$ cat src/rtl/ram_scan_reader_pkg.sv
// rtl/ram_scan_reader_pkg.sv - scan reader FSM encoding and shared 7-segment glyph table
package ram_scan_reader_pkg;

    localparam logic [1:0] ST_WAIT_TICK = 2'd0;
    localparam logic [1:0] ST_READ      = 2'd1;
    localparam logic [1:0] ST_CAPTURE   = 2'd2;

    // Active-low {g,f,e,d,c,b,a}, listed F down to 0 so entry N sits at index N.
    localparam logic [15:0][6:0] SEG7_TABLE = {
        7'b0001110, 7'b0000110, 7'b0100001, 7'b1000110,
        7'b0000011, 7'b0001000, 7'b0010000, 7'b0000000,
        7'b1111000, 7'b0000010, 7'b0010010, 7'b0011001,
        7'b0110000, 7'b0100100, 7'b1111001, 7'b1000000
    };

    function automatic logic [6:0] seg7_glyph(input logic [3:0] nibble);
        return SEG7_TABLE[nibble];
    endfunction

endpackage

$ cat src/rtl/hex_to_seg7.sv
// rtl/hex_to_seg7.sv - 4-bit value to active-low 7-segment glyph
module hex_to_seg7
    import ram_scan_reader_pkg::*;
(
    input  logic [3:0] nibble,
    output logic [6:0] seg
);

    assign seg = seg7_glyph(nibble);

endmodule

$ cat src/rtl/ram_scan_reader.sv
// rtl/ram_scan_reader.sv - steps through a synchronous-read RAM and shows address/data on hex displays
module ram_scan_reader
    import ram_scan_reader_pkg::*;
#(
    parameter int ADDR_W     = 5,
    parameter int DATA_W     = 4,
    parameter int TICK_DIV   = 50_000_000,
    parameter int RD_LATENCY = 1
) (
    input  logic              CLK,
    input  logic              RST,
    input  logic              EN,
    input  logic              STEP,
    output logic [ADDR_W-1:0] RD_ADDR,
    input  logic [DATA_W-1:0] RD_DATA,
    output logic [ADDR_W-1:0] CUR_ADDR,
    output logic [DATA_W-1:0] CUR_DATA,
    output logic              DATA_VALID,
    output logic [6:0]        HEX_ADDR0,
    output logic [6:0]        HEX_ADDR1,
    output logic [6:0]        HEX_DATA
);

    localparam int          CNT_W    = $clog2(TICK_DIV);
    localparam logic [1:0]  LAT_LAST = 2'(RD_LATENCY - 1);

    logic [1:0]        state_q, state_d;
    logic [CNT_W-1:0]  cnt_q, cnt_d;
    logic [1:0]        lat_cnt_q, lat_cnt_d;
    logic [ADDR_W-1:0] rd_addr_q, rd_addr_d;
    logic [ADDR_W-1:0] cur_addr_q, cur_addr_d;
    logic [DATA_W-1:0] cur_data_q, cur_data_d;
    logic              data_valid_q, data_valid_d;
    logic              tick;
    logic              trigger;

    assign tick    = (cnt_q == CNT_W'(TICK_DIV - 1));
    assign trigger = (EN & tick) | (~EN & STEP);

    always_comb begin
        state_d      = state_q;
        cnt_d        = cnt_q;
        lat_cnt_d    = lat_cnt_q;
        rd_addr_d    = rd_addr_q;
        cur_addr_d   = cur_addr_q;
        cur_data_d   = cur_data_q;
        data_valid_d = 1'b0;
        case (state_q)
            ST_WAIT_TICK: begin
                if (EN) begin
                    cnt_d = tick ? '0 : cnt_q + CNT_W'(1);
                end
                if (trigger) begin
                    state_d   = ST_READ;
                    lat_cnt_d = 2'd0;
                end
            end
            ST_READ: begin
                // Data is sampled on leaving READ so CUR_*/DATA_VALID appear together in CAPTURE.
                lat_cnt_d = lat_cnt_q + 2'd1;
                if (lat_cnt_q == LAT_LAST) begin
                    state_d      = ST_CAPTURE;
                    cur_data_d   = RD_DATA;
                    cur_addr_d   = rd_addr_q;
                    data_valid_d = 1'b1;
                end
            end
            ST_CAPTURE: begin
                rd_addr_d = rd_addr_q + ADDR_W'(1);
                state_d   = ST_WAIT_TICK;
            end
            default: state_d = ST_WAIT_TICK;
        endcase
    end

    always_ff @(posedge CLK) begin
        if (RST) begin
            state_q      <= ST_WAIT_TICK;
            cnt_q        <= '0;
            lat_cnt_q    <= 2'd0;
            rd_addr_q    <= '0;
            cur_addr_q   <= '0;
            cur_data_q   <= '0;
            data_valid_q <= 1'b0;
        end else begin
            state_q      <= state_d;
            cnt_q        <= cnt_d;
            lat_cnt_q    <= lat_cnt_d;
            rd_addr_q    <= rd_addr_d;
            cur_addr_q   <= cur_addr_d;
            cur_data_q   <= cur_data_d;
            data_valid_q <= data_valid_d;
        end
    end

    assign RD_ADDR    = rd_addr_q;
    assign CUR_ADDR   = cur_addr_q;
    assign CUR_DATA   = cur_data_q;
    assign DATA_VALID = data_valid_q;

    hex_to_seg7 u_hex_addr0 (.nibble(4'(cur_addr_q)),      .seg(HEX_ADDR0));
    hex_to_seg7 u_hex_addr1 (.nibble(4'(cur_addr_q >> 4)), .seg(HEX_ADDR1));
    hex_to_seg7 u_hex_data  (.nibble(4'(cur_data_q)),      .seg(HEX_DATA));

endmodule

$ cat config.mk
export PLATFORM = ihp-sg13g2
export DESIGN_NAME = ram_scan_reader
export DESIGN_NICKNAME = d
export VERILOG_FILES = /design/src/rtl/ram_scan_reader_pkg.sv /design/src/rtl/hex_to_seg7.sv /design/src/rtl/ram_scan_reader.sv
export SDC_FILE = /design/constraint.sdc
export NUM_CORES = 1
export LEC_CHECK = 0
export ABC_AREA = 1
export BUFFER_PORTS_ARGS = -buffer_cell sg13g2_buf_2
export CAP_MARGIN = 20
export CORE_MARGIN = 24
export CORE_UTILIZATION = 55
export DETAILED_ROUTE_END_ITERATION = 12
export HOLD_SLACK_MARGIN = 0.1
export PLACE_DENSITY = 0.79
export SLEW_MARGIN = 20
export SYNTH_ARGS = -nofsm -noshare
export SYNTH_HDL_FRONTEND = slang
export SYNTH_SLANG_ARGS = --single-unit
$ cat constraint.sdc
create_clock -name CLK -period 1.4 [get_ports CLK]
set_input_delay 0.14 -clock CLK [delete_from_list [all_inputs] [get_ports CLK]]
set_output_delay 0.14 -clock CLK [all_outputs]
set_load 0.02 [all_outputs]
==> flow_metrics.env, run 1 <==
export IMPL_status="finished with violations"
export IMPL_violations="fanout limit"
export IMPL_synth_cell_types=26
export IMPL_cts_sinks=59
export IMPL_grt_usage_pct=5.981
export IMPL_clk_pin_slew_ns=0.03
export IMPL_yosysTopAreaCell="dfrbpq_1"
export IMPL_chipHeight_um=144.7
export IMPL_place_congestion=0.4913
export IMPL_hold_viol_final=0
export IMPL_fin_skew_ns=0.004165
export IMPL_synth_flop_cell="dfrbpq_1"
export IMPL_die_w_um=144.7
export IMPL_p_per_area_nw_per_um2=647.7
export IMPL_synth_cells=337
export IMPL_ys_ff_latch=59
export IMPL_rows=24
export IMPL_clock_path_buffers=2
export IMPL_timing_slew_headroom_pct=92.35
export IMPL_tns_ns=0
export IMPL_portBuffers=40
export IMPL_avgSynthCellArea_um2=15.25
export IMPL_via_per_inst=5.082
export IMPL_critPathBufInv=0
export IMPL_ioPinCount=44
export IMPL_syn_to_final_growth_pct=27.30
export IMPL_path_delay_family="simple AND/OR/NAND/NOR gates"
export IMPL_wl_per_cell_um=18.72
export IMPL_cts_root_buf="buf_4"
export IMPL_netlist_area_um2=5138
export IMPL_period_share_pct=93.21
export IMPL_p_leak_nw=176.0
export IMPL_cp_slowest_cell="dfrbpq_1"
export IMPL_hold_class="in -> reg"
export IMPL_cpPeakStageDelay_ns=0.20
export IMPL_cts_inserted_buffers=17
export IMPL_core_area_um2=8753
export IMPL_num_tap_cells=0
export IMPL_final_nets=481
export IMPL_drt_first_iter_violations=195
export IMPL_startpoint_type="flip-flop"
export IMPL_synth_top_cell_area_share_pct=56.25
export IMPL_start_util_pct=58.71
export IMPL_routed_wl_um=8909
export IMPL_ant_nets=0
export IMPL_clk_latency_ns=0.33
export IMPL_dr_pass1_iters=4
export IMPL_drv_cap=0
export IMPL_post_place_ws_ns=0.04689
export IMPL_crit_path_cell_trace="nand2_2 > nor2b_2 > nand3_1 > nor3_2 > nand4_1 > nor3_2 > nand2_2 > nand2b_2 > nor2b_2"
export IMPL_worst_slack_ns=0.09501
export IMPL_grt_max_degree=17
export IMPL_maxSlewViolCount=0
export IMPL_ys_seq_area_share_pct=56.25
export IMPL_htreeDepth=4
export IMPL_drv_fanout=1
export IMPL_ys_top_cells_by_count="dfrbpq_1, inv_1, nor2_1"
export IMPL_critical_path_arrival_ns=1.52
export IMPL_critPathRequiredTime_ns=1.61
export IMPL_max_vdd_ir_drop_v=0.005372
export IMPL_antenna_found_initial=0
export IMPL_setup_viol=0
export IMPL_vias=2419
export IMPL_end_kind="flip-flop"
export IMPL_drive_gt1_share_pct=17.65
export IMPL_worstPathMaxFanout=5
export IMPL_grt_pass1_vias=2365
export IMPL_rsz0062_at_grt="false"
export IMPL_yosysMostFrequentCell="dfrbpq_1"
export IMPL_tightest_slew_ns=0.1917
export IMPL_critPathKind="reg -> reg"
export IMPL_dp_hpwl_um=6985
export IMPL_cts_tree="built"
export IMPL_fmax_mhz=766.3
export IMPL_synth_warnings=1
export IMPL_dieArea_um2=20930
export IMPL_grt_pass1_wl_um=14000
export IMPL_yosys_top_cells_area="dfrbpq_1, nor2_1, inv_1"
export IMPL_period_needed_ns=1.305
export IMPL_grt_overflow_total=0
export IMPL_antenna_diode_count=0
export IMPL_drc=0
[state kept, by name, summed over array words and instances, names as in the netlist]
signal      cells
DATA_VALID      1
RD_ADDR         5
cnt_q          26
HEX_DATA        7
HEX_ADDR0       7
state_q         2
CUR_ADDR        5
CUR_DATA        4
lat_cnt_q       2
[per-layer routing]
layer | track usage (%) | routed length [um]
Metal2 | 16.26 | 5248
Metal4 | 0.08580 | 244
Metal3 | 8.504 | 3416
Metal5 | 0 | 0
[tightest hold or removal path, cell delays in order]
cell and delay [ns]:
buf_2 0.07, nand2_1 0.05, nand2b_1 0.08, a221oi_1 0.09
[cells in the final DEF (no fill, tap or decap), types with 4 or more instances in the layout]
master / count
o21ai_1: 20
nor2_1: 49
buf_1: 22
nor3_1: 26
inv_1: 62
buf_8: 16
nand2_1: 41
a21oi_2: 6
dlygate4sd3_1: 5
dfrbpq_1: 56
tiehi: 60
nand3_1: 9
nand4_1: 4
a21oi_1: 20
buf_2: 42
nand2_2: 6
a22oi_1: 4
[path summary, 6_finish.rpt]
kind,startpoint,to,slack [ns],cells after the start
worst min register to register,cnt_q[16],cnt_q[16],0.30,2
worst max register to register,cnt_q[3],cnt_q[25],0.1,9
worst min-delay path,EN,state_q[0],0.14,4
worst max-delay path,cnt_q[3],cnt_q[25],0.1,9
[layout make-up]
type                    count  area (um^2)
repair buffers             70        636.9
multi-input cells         205         1822
tie cells                  62        450.0
clock buffers              17        391.9
flip-flops and latches     59         2896
fillers                   396         2212
clock inverters             5        27.22
inverters                  58        317.5
[where the power goes]
| group | switching, mW | internal [mW] |
|---|---|---|
| Combinational | 0.272 | 0.145 |
| Sequential | 0.0296 | 2.44 |
| Clock | 0.476 | 0.870 |
| Total | 0.778 | 3.46 |
[cell families (layout without fill, tap and decap cells)]
logic type      count (synthesis)  count (layout)  synth area share [%]
simple gates                  151             151                 24.47
buf+inv                        71             150                 8.404
flops                          59              59                 56.25
compound gates                 54              54                 10.59
other cells                     2              62                0.2825
[what timing repair did]
action | CTS | global route
setup endpoints to repair | 0 | 15
resized for setup | 0 | 9
setup buffers | 0 | 5
hold endpoints to repair | 8 | 0
hold buffers | 5 | 0
[per-stage QoR]
| stage | hold WS (ns) | power (mW) | util, % | std cells | cell area, um^2 |
|---|---|---|---|---|---|
| 3_5_place_dp | 0.2923 | 2.896 | 68.24 | 444 | 5973 |
| 5_1_grt | 0.1299 | 4.400 | 74.73 | 476 | 6541 |
| 3_3_place_gp | 0.2764 | 2.885 | 68.24 | 444 | 5973 |
| 2_1_floorplan | 0.2644 | 2.745 | - | 397 | 5574 |
| 4_1_cts | 0.1214 | 4.258 | 73.96 | 471 | 6474 |
| 6_report | 0.1382 | 4.237 | 74.73 | 476 | 6541 |
(Power assumes the default switching activity.)
==> run 2: changes to the inputs <==
CELL_PAD_IN_SITES_DETAIL_PLACEMENT = 1   (was unset)
CELL_PAD_IN_SITES_GLOBAL_PLACEMENT = 1   (was unset)
CORE_UTILIZATION = 40   (was 55)
PLACE_DENSITY = unset   (was 0.79)
PLACE_DENSITY_LB_ADDON = 0.25   (was unset)
clock period = 1.2 ns   (was 1.4 ns; I/O delays follow)
==> run 2 against run 1 <==
Compared with the run above: largest cell class unchanged; fmax fell by 6.6%; combinational power rose by 54%; global-route usage barely moved; power rose by 21%; clock-buffer cell count did not move; critical endpoint unchanged; the flow finishes with violations (fanout limit, setup timing).
==> flow_metrics.env, run 2 (synthesized netlist as in run 1, its figures left out) <==
export IMPL_fillers=881
export IMPL_startpoint_type="flip-flop"
export IMPL_hold_viol_final=0
export IMPL_antenna_diode_count=0
export IMPL_period_needed_ns=1.397
export IMPL_wl_metal2_um=7867
export IMPL_grt_pass1_wl_um=17650
export IMPL_vias=2919
export IMPL_drv_cap=0
export IMPL_critical_path_arrival_ns=1.61
export IMPL_violations="fanout limit, setup timing"
export IMPL_grt_usage_pct=5.997
export IMPL_maxSlewViolCount=0
export IMPL_critPathRequiredTime_ns=1.41
export IMPL_top_layer_used="Metal4"
export IMPL_cts_inserted_buffers=17
export IMPL_cts_root_buf="buf_4"
export IMPL_drv_fanout=1
export IMPL_cts_tree="built"
export IMPL_post_place_cells=489
export IMPL_cpPeakStageDelay_ns=0.19
export IMPL_wl_per_cell_um=22.95
export IMPL_grt_overflow_total=0
export IMPL_portBuffers=40
export IMPL_syn_to_final_growth_pct=46.08
export IMPL_grt_max_degree=17
export IMPL_cts_sinks=59
export IMPL_p_per_area_nw_per_um2=685.3
export IMPL_dp_hpwl_um=8246
export IMPL_final_common_cell="buf_1"
export IMPL_rows=29
export IMPL_tns_ns=-1.867
export IMPL_start_util_pct=41.38
export IMPL_fin_skew_ns=0.004028
export IMPL_metal4_length_um=188
export IMPL_die_w_um=161.3
export IMPL_antenna_found_initial=0
export IMPL_clock_path_buffers=2
export IMPL_tightest_slew_ns=0.1920
export IMPL_end_kind="flip-flop"
export IMPL_place_congestion=0.5148
export IMPL_status="finished with violations"
export IMPL_dieArea_um2=26030
export IMPL_final_nets=563
export IMPL_worst_slack_ns=-0.1968
export IMPL_critPathLaunch="cnt_q[4]"
export IMPL_fin_util_pct=60.45
export IMPL_final_cell_mix="buf_1, tiehi, buf_2"
export IMPL_grt_pass1_vias=2866
export IMPL_min_from="RST"
export IMPL_cp_slowest_cell="dfrbpq_2"
export IMPL_clk_pin_slew_ns=0.03
export IMPL_timing_slew_headroom_pct=92.34
export IMPL_num_tap_cells=0
export IMPL_post_place_ws_ns=-0.07978
export IMPL_routed_wl_um=12810
export IMPL_critPathKind="reg -> reg"
export IMPL_top_register="cnt_q"
export IMPL_period_share_pct=116.4
export IMPL_finalNonFillerCells=558
export IMPL_largest_register_ffs=26
export IMPL_hold_class="in -> reg"
export IMPL_ioPinCount=44
export IMPL_drive_gt1_share_pct=30.29
export IMPL_ant_nets=0
export IMPL_drt_first_iter_violations=176
export IMPL_wl_metal3_um=4749
export IMPL_worstPathMaxFanout=3
export IMPL_setup_viol=18
export IMPL_dr_pass1_iters=4
export IMPL_core_area_um2=12420
export IMPL_htreeDepth=4
export IMPL_max_vdd_ir_drop_v=0.008340
export IMPL_p_leak_nw=284.8
export IMPL_drc=0
export IMPL_chipHeight_um=161.3
export IMPL_hold_slack_ns=0.1204
export IMPL_fmax_mhz=715.9
export IMPL_rsz0062_at_grt="true"
export IMPL_crit_path_cell_trace="nand2_2 > nor2_2 > nand3_1 > nor3_2 > buf_2 > nand4_1 > nor3_2 > nand2_2 > nand2b_2 > nor2b_2"
export IMPL_rr_startpoint="cnt_q[4]"
export IMPL_clk_latency_ns=0.33
export IMPL_via_per_inst=5.231
-- run 2: worst max-delay path: cells and delay by family, from the launching register on --
kind | cells | cell delay [ns]
buffers and inverters | 1 | 0.11
and+or+nand+nor | 9 | 0.99
DFF | 1 | 0.19
-- run 2: layer usage --
| metal | vias to the layer above | global-route usage, % |
|---|---|---|
| Metal5 | - | 0 |
| Metal4 | 0 | 0 |
| Metal3 | 56 | 8.907 |
| Metal2 | 1360 | 15.88 |
| Metal1 | 1503 | - |
-- run 2: area by class of cell --
cell class	count	area [um^2]	area share (%)
clock buffer	17	391.9	5.221
clock inverter	5	27.22	0.3626
inverter	58	344.7	4.593
tie	62	450.0	5.995
multi-input combinational	205	2058	27.41
timing repair buffer	152	1335	17.79
sequential	59	2899	38.63
-- run 2: timing repair --
item	CTS	global route
cloned	0	0
hold buffers	5	0
endpoints found under the setup margin	21	38
pin swaps	5	35
endpoints found under the hold margin	4	0
resized for setup	21	74
setup buffers	10	34
-- run 2: path summary, 6_finish.rpt --
| kind | to | slack, ns | depth (start not counted) |
|---|---|---|---|
| setup / recovery | cnt_q[25] | -0.20 | 10 |
| hold / removal | lat_cnt_q[1] | 0.12 | 3 |
| setup reg to reg | cnt_q[25] | -0.20 | 10 |
| hold reg to reg | cnt_q[16] | 0.30 | 2 |
-- run 2: metrics by stage --
stage          power, mW  area, um^2
2_1_floorplan      3.202        5574
3_3_place_gp       3.402        6316
3_5_place_dp       3.418        6316
4_1_cts            5.077        6984
5_1_grt            5.350        7506
6_report           5.144        7506
-- run 2: report_power, final --
| part | internal [mW] | switching [mW] | total [mW] |
|---|---|---|---|
| logic | 0.244 | 0.400 | 0.643 |
| registers | 2.85 | 0.0346 | 2.89 |
| clock network | 1.02 | 0.599 | 1.61 |
==> run 3: changes to the inputs <==
CELL_PAD_IN_SITES_DETAIL_PLACEMENT = 0   (was 1)
==> run 3 against run 2 <==
Compared with the run above: the flow still finishes with violations (fanout limit, setup timing); fmax is 9.2% higher; core utilization is 0.44 points lower; critical path depth is 3 higher; critical endpoint is now CUR_ADDR[2]; clock skew is 0.00051 ns lower; global-route usage is 0.82 points lower; hold slack better by 0.015 ns; wire length is 20% lower; sequential share of layout area is 0.40 points higher; sequential cell count stayed put; clock-buffer cell count stayed put; design area is 0.73% lower; highest routed layer unchanged; sequential power hardly changed.
==> flow_metrics.env, run 3 (synthesized netlist as in run 1, its figures left out) <==
export IMPL_max_vdd_ir_drop_v=0.009087
export IMPL_drc=0
export IMPL_clk_latency_ns=0.33
export IMPL_critPathKind="reg -> reg"
export IMPL_seq_area_um2=2908
export IMPL_pwr_share_seq_pct=56.5
export IMPL_period_needed_ns=1.279
export IMPL_dieArea_um2=26030
export IMPL_reg2reg_setup_slack_ns=-0.08
export IMPL_p_comb_share_pct=12.4
export IMPL_rsz0062_at_grt="true"
export IMPL_syn_to_final_growth_pct=45.02
export IMPL_critPathRequiredTime_ns=1.42
export IMPL_dp_hpwl_um=7145
export IMPL_power_frac_clock_pct=31.1
export IMPL_p_sw_uw=986.7
export IMPL_ant_nets=0
export IMPL_clock_path_buffers=2
export IMPL_multi_input_area_um2=2009
export IMPL_die_w_um=161.3
export IMPL_final_cell_mix="buf_1, tiehi, buf_2"
export IMPL_reg2reg_depth=13
export IMPL_fillers=692
export IMPL_holdPathStages=4
export IMPL_fin_skew_ns=0.003519
export IMPL_timing_slew_headroom_pct=91.54
export IMPL_grt_usage_pct=5.172
export IMPL_htreeDepth=4
export IMPL_drv_fanout=1
export IMPL_grt_max_degree=17
export IMPL_grt_pass1_vias=2643
export IMPL_tightest_slew_ns=0.2122
export IMPL_routed_wl_um=10250
export IMPL_finalNonFillerCells=557
export IMPL_cts_inserted_buffers=17
export IMPL_grt_pass1_wl_um=15080
export IMPL_wl_per_cell_um=18.41
export IMPL_clk_pin_slew_ns=0.03
export IMPL_final_nets=562
export IMPL_maxSlewViolCount=0
export IMPL_fin_util_pct=60.01
export IMPL_critical_path_arrival_ns=1.50
export IMPL_cts_root_buf="buf_4"
export IMPL_end_kind="flip-flop"
export IMPL_vias=2698
export IMPL_portBuffers=40
export IMPL_swShare_pct=19.30
export IMPL_fin_area_um2=7452
export IMPL_place_congestion=0.5148
export IMPL_final_common_cell="buf_1"
export IMPL_period_share_pct=106.6
export IMPL_r2r_end="CUR_ADDR[2]"
export IMPL_placed_area_um2=6316
export IMPL_setup_viol=6
export IMPL_core_area_um2=12420
export IMPL_fmax_mhz=781.6
export IMPL_cts_sinks=59
export IMPL_rr_startpoint="state_q[0]"
export IMPL_p_leak_nw=346.2
export IMPL_power_mw=5.112
export IMPL_violations="fanout limit, setup timing"
export IMPL_num_tap_cells=0
export IMPL_rows=29
export IMPL_drt_first_iter_violations=109
export IMPL_min_to="CUR_DATA[3]"
export IMPL_power_internal_mw=4.125
export IMPL_cts_tree="built"
export IMPL_startpoint_type="flip-flop"
export IMPL_largest_register_ffs=26
export IMPL_p_per_area_nw_per_um2=686.0
export IMPL_drive_gt1_share_pct=29.62
export IMPL_start_util_pct=41.38
export IMPL_drv_cap=0
export IMPL_antenna_diode_count=0
export IMPL_antenna_found_initial=0
export IMPL_min_from="RD_DATA[3]"
export IMPL_grt_overflow_total=0
export IMPL_hold_class="in -> reg"
export IMPL_tns_ns=-0.1122
export IMPL_dr_pass1_iters=4
export IMPL_post_place_ws_ns=-0.03167
export IMPL_status="finished with violations"
export IMPL_via_per_inst=4.844
export IMPL_hold_viol_final=0
export IMPL_chipHeight_um=161.3
export IMPL_top_register="cnt_q"
export IMPL_hold_slack_ns=0.1357
export IMPL_post_place_cells=489
export IMPL_ioPinCount=44
export IMPL_worst_slack_ns=-0.07941
export IMPL_worstPathMaxFanout=5
## run 3: power by group through the flow
| stage | Sequential [mW] | Clock, mW | Combinational (mW) |
|---|---|---|---|
| CTS | 2.88 | 1.63 | 0.528 |
| finish | 2.89 | 1.59 | 0.635 |
| global placement | 2.91 | 0 | 0.496 |
| detailed placement | 2.91 | 0 | 0.498 |
| global route | 2.90 | 1.72 | 0.701 |
| floorplan | 2.98 | 0 | 0.223 |
## run 3: worst max path at each step
stage	from	to	slack [ns]	cells past startpoint
CTS	state_q[0]	HEX_DATA[3]	-0.007	12
finish	state_q[0]	CUR_ADDR[2]	-0.08	13
floorplan	cnt_q[3]	cnt_q[25]	-0.04	9
global route	state_q[0]	CUR_ADDR[2]	-0.17	13
detailed placement	state_q[0]	HEX_DATA[0]	-0.03	11
global placement	lat_cnt_q[1]	HEX_DATA[3]	-0.04	10
## run 3: area by class of cell
type | count | share of cell area [%]
inverters | 58 | 4.651
multi-input cells | 205 | 26.95
tie cells | 62 | 6.038
flip-flops and latches | 59 | 39.03
repair buffers | 151 | 17.70
clock buffers | 17 | 5.259
clock inverters | 5 | 0.3652
## run 3: worst max-delay path: stages, from the launching register on
cell and delay [ns]:
dfrbpq_2 0.20, inv_4 0.03, nor2_2 0.06, nand2_2 0.07, buf_8 0.09, o21ai_1 0.12, a21oi_2 0.08, buf_1 0.09
buf_1 0.08, buf_1 0.08, buf_1 0.07, buf_1 0.07, buf_1 0.07, buf_1 0.07
## run 3: routing by layer
layer / GRT usage (%) / up-vias / wire (um)
Metal1: - / 1499 / -
Metal2: 12.68 / 1151 / 5920
Metal3: 8.464 / 48 / 4064
Metal4: 0 / 0 / 270
Metal5: 0 / - / 0
## run 3: what timing repair did
action / 4_1_cts / 5_1_grt
cloned: 0 / 0
gates resized for setup: 8 / 85
setup endpoints to repair: 12 / 33
endpoints found under the hold margin: 5 / 0
pin swaps: 0 / 26
hold buffers: 6 / 0
setup buffers: 6 / 34
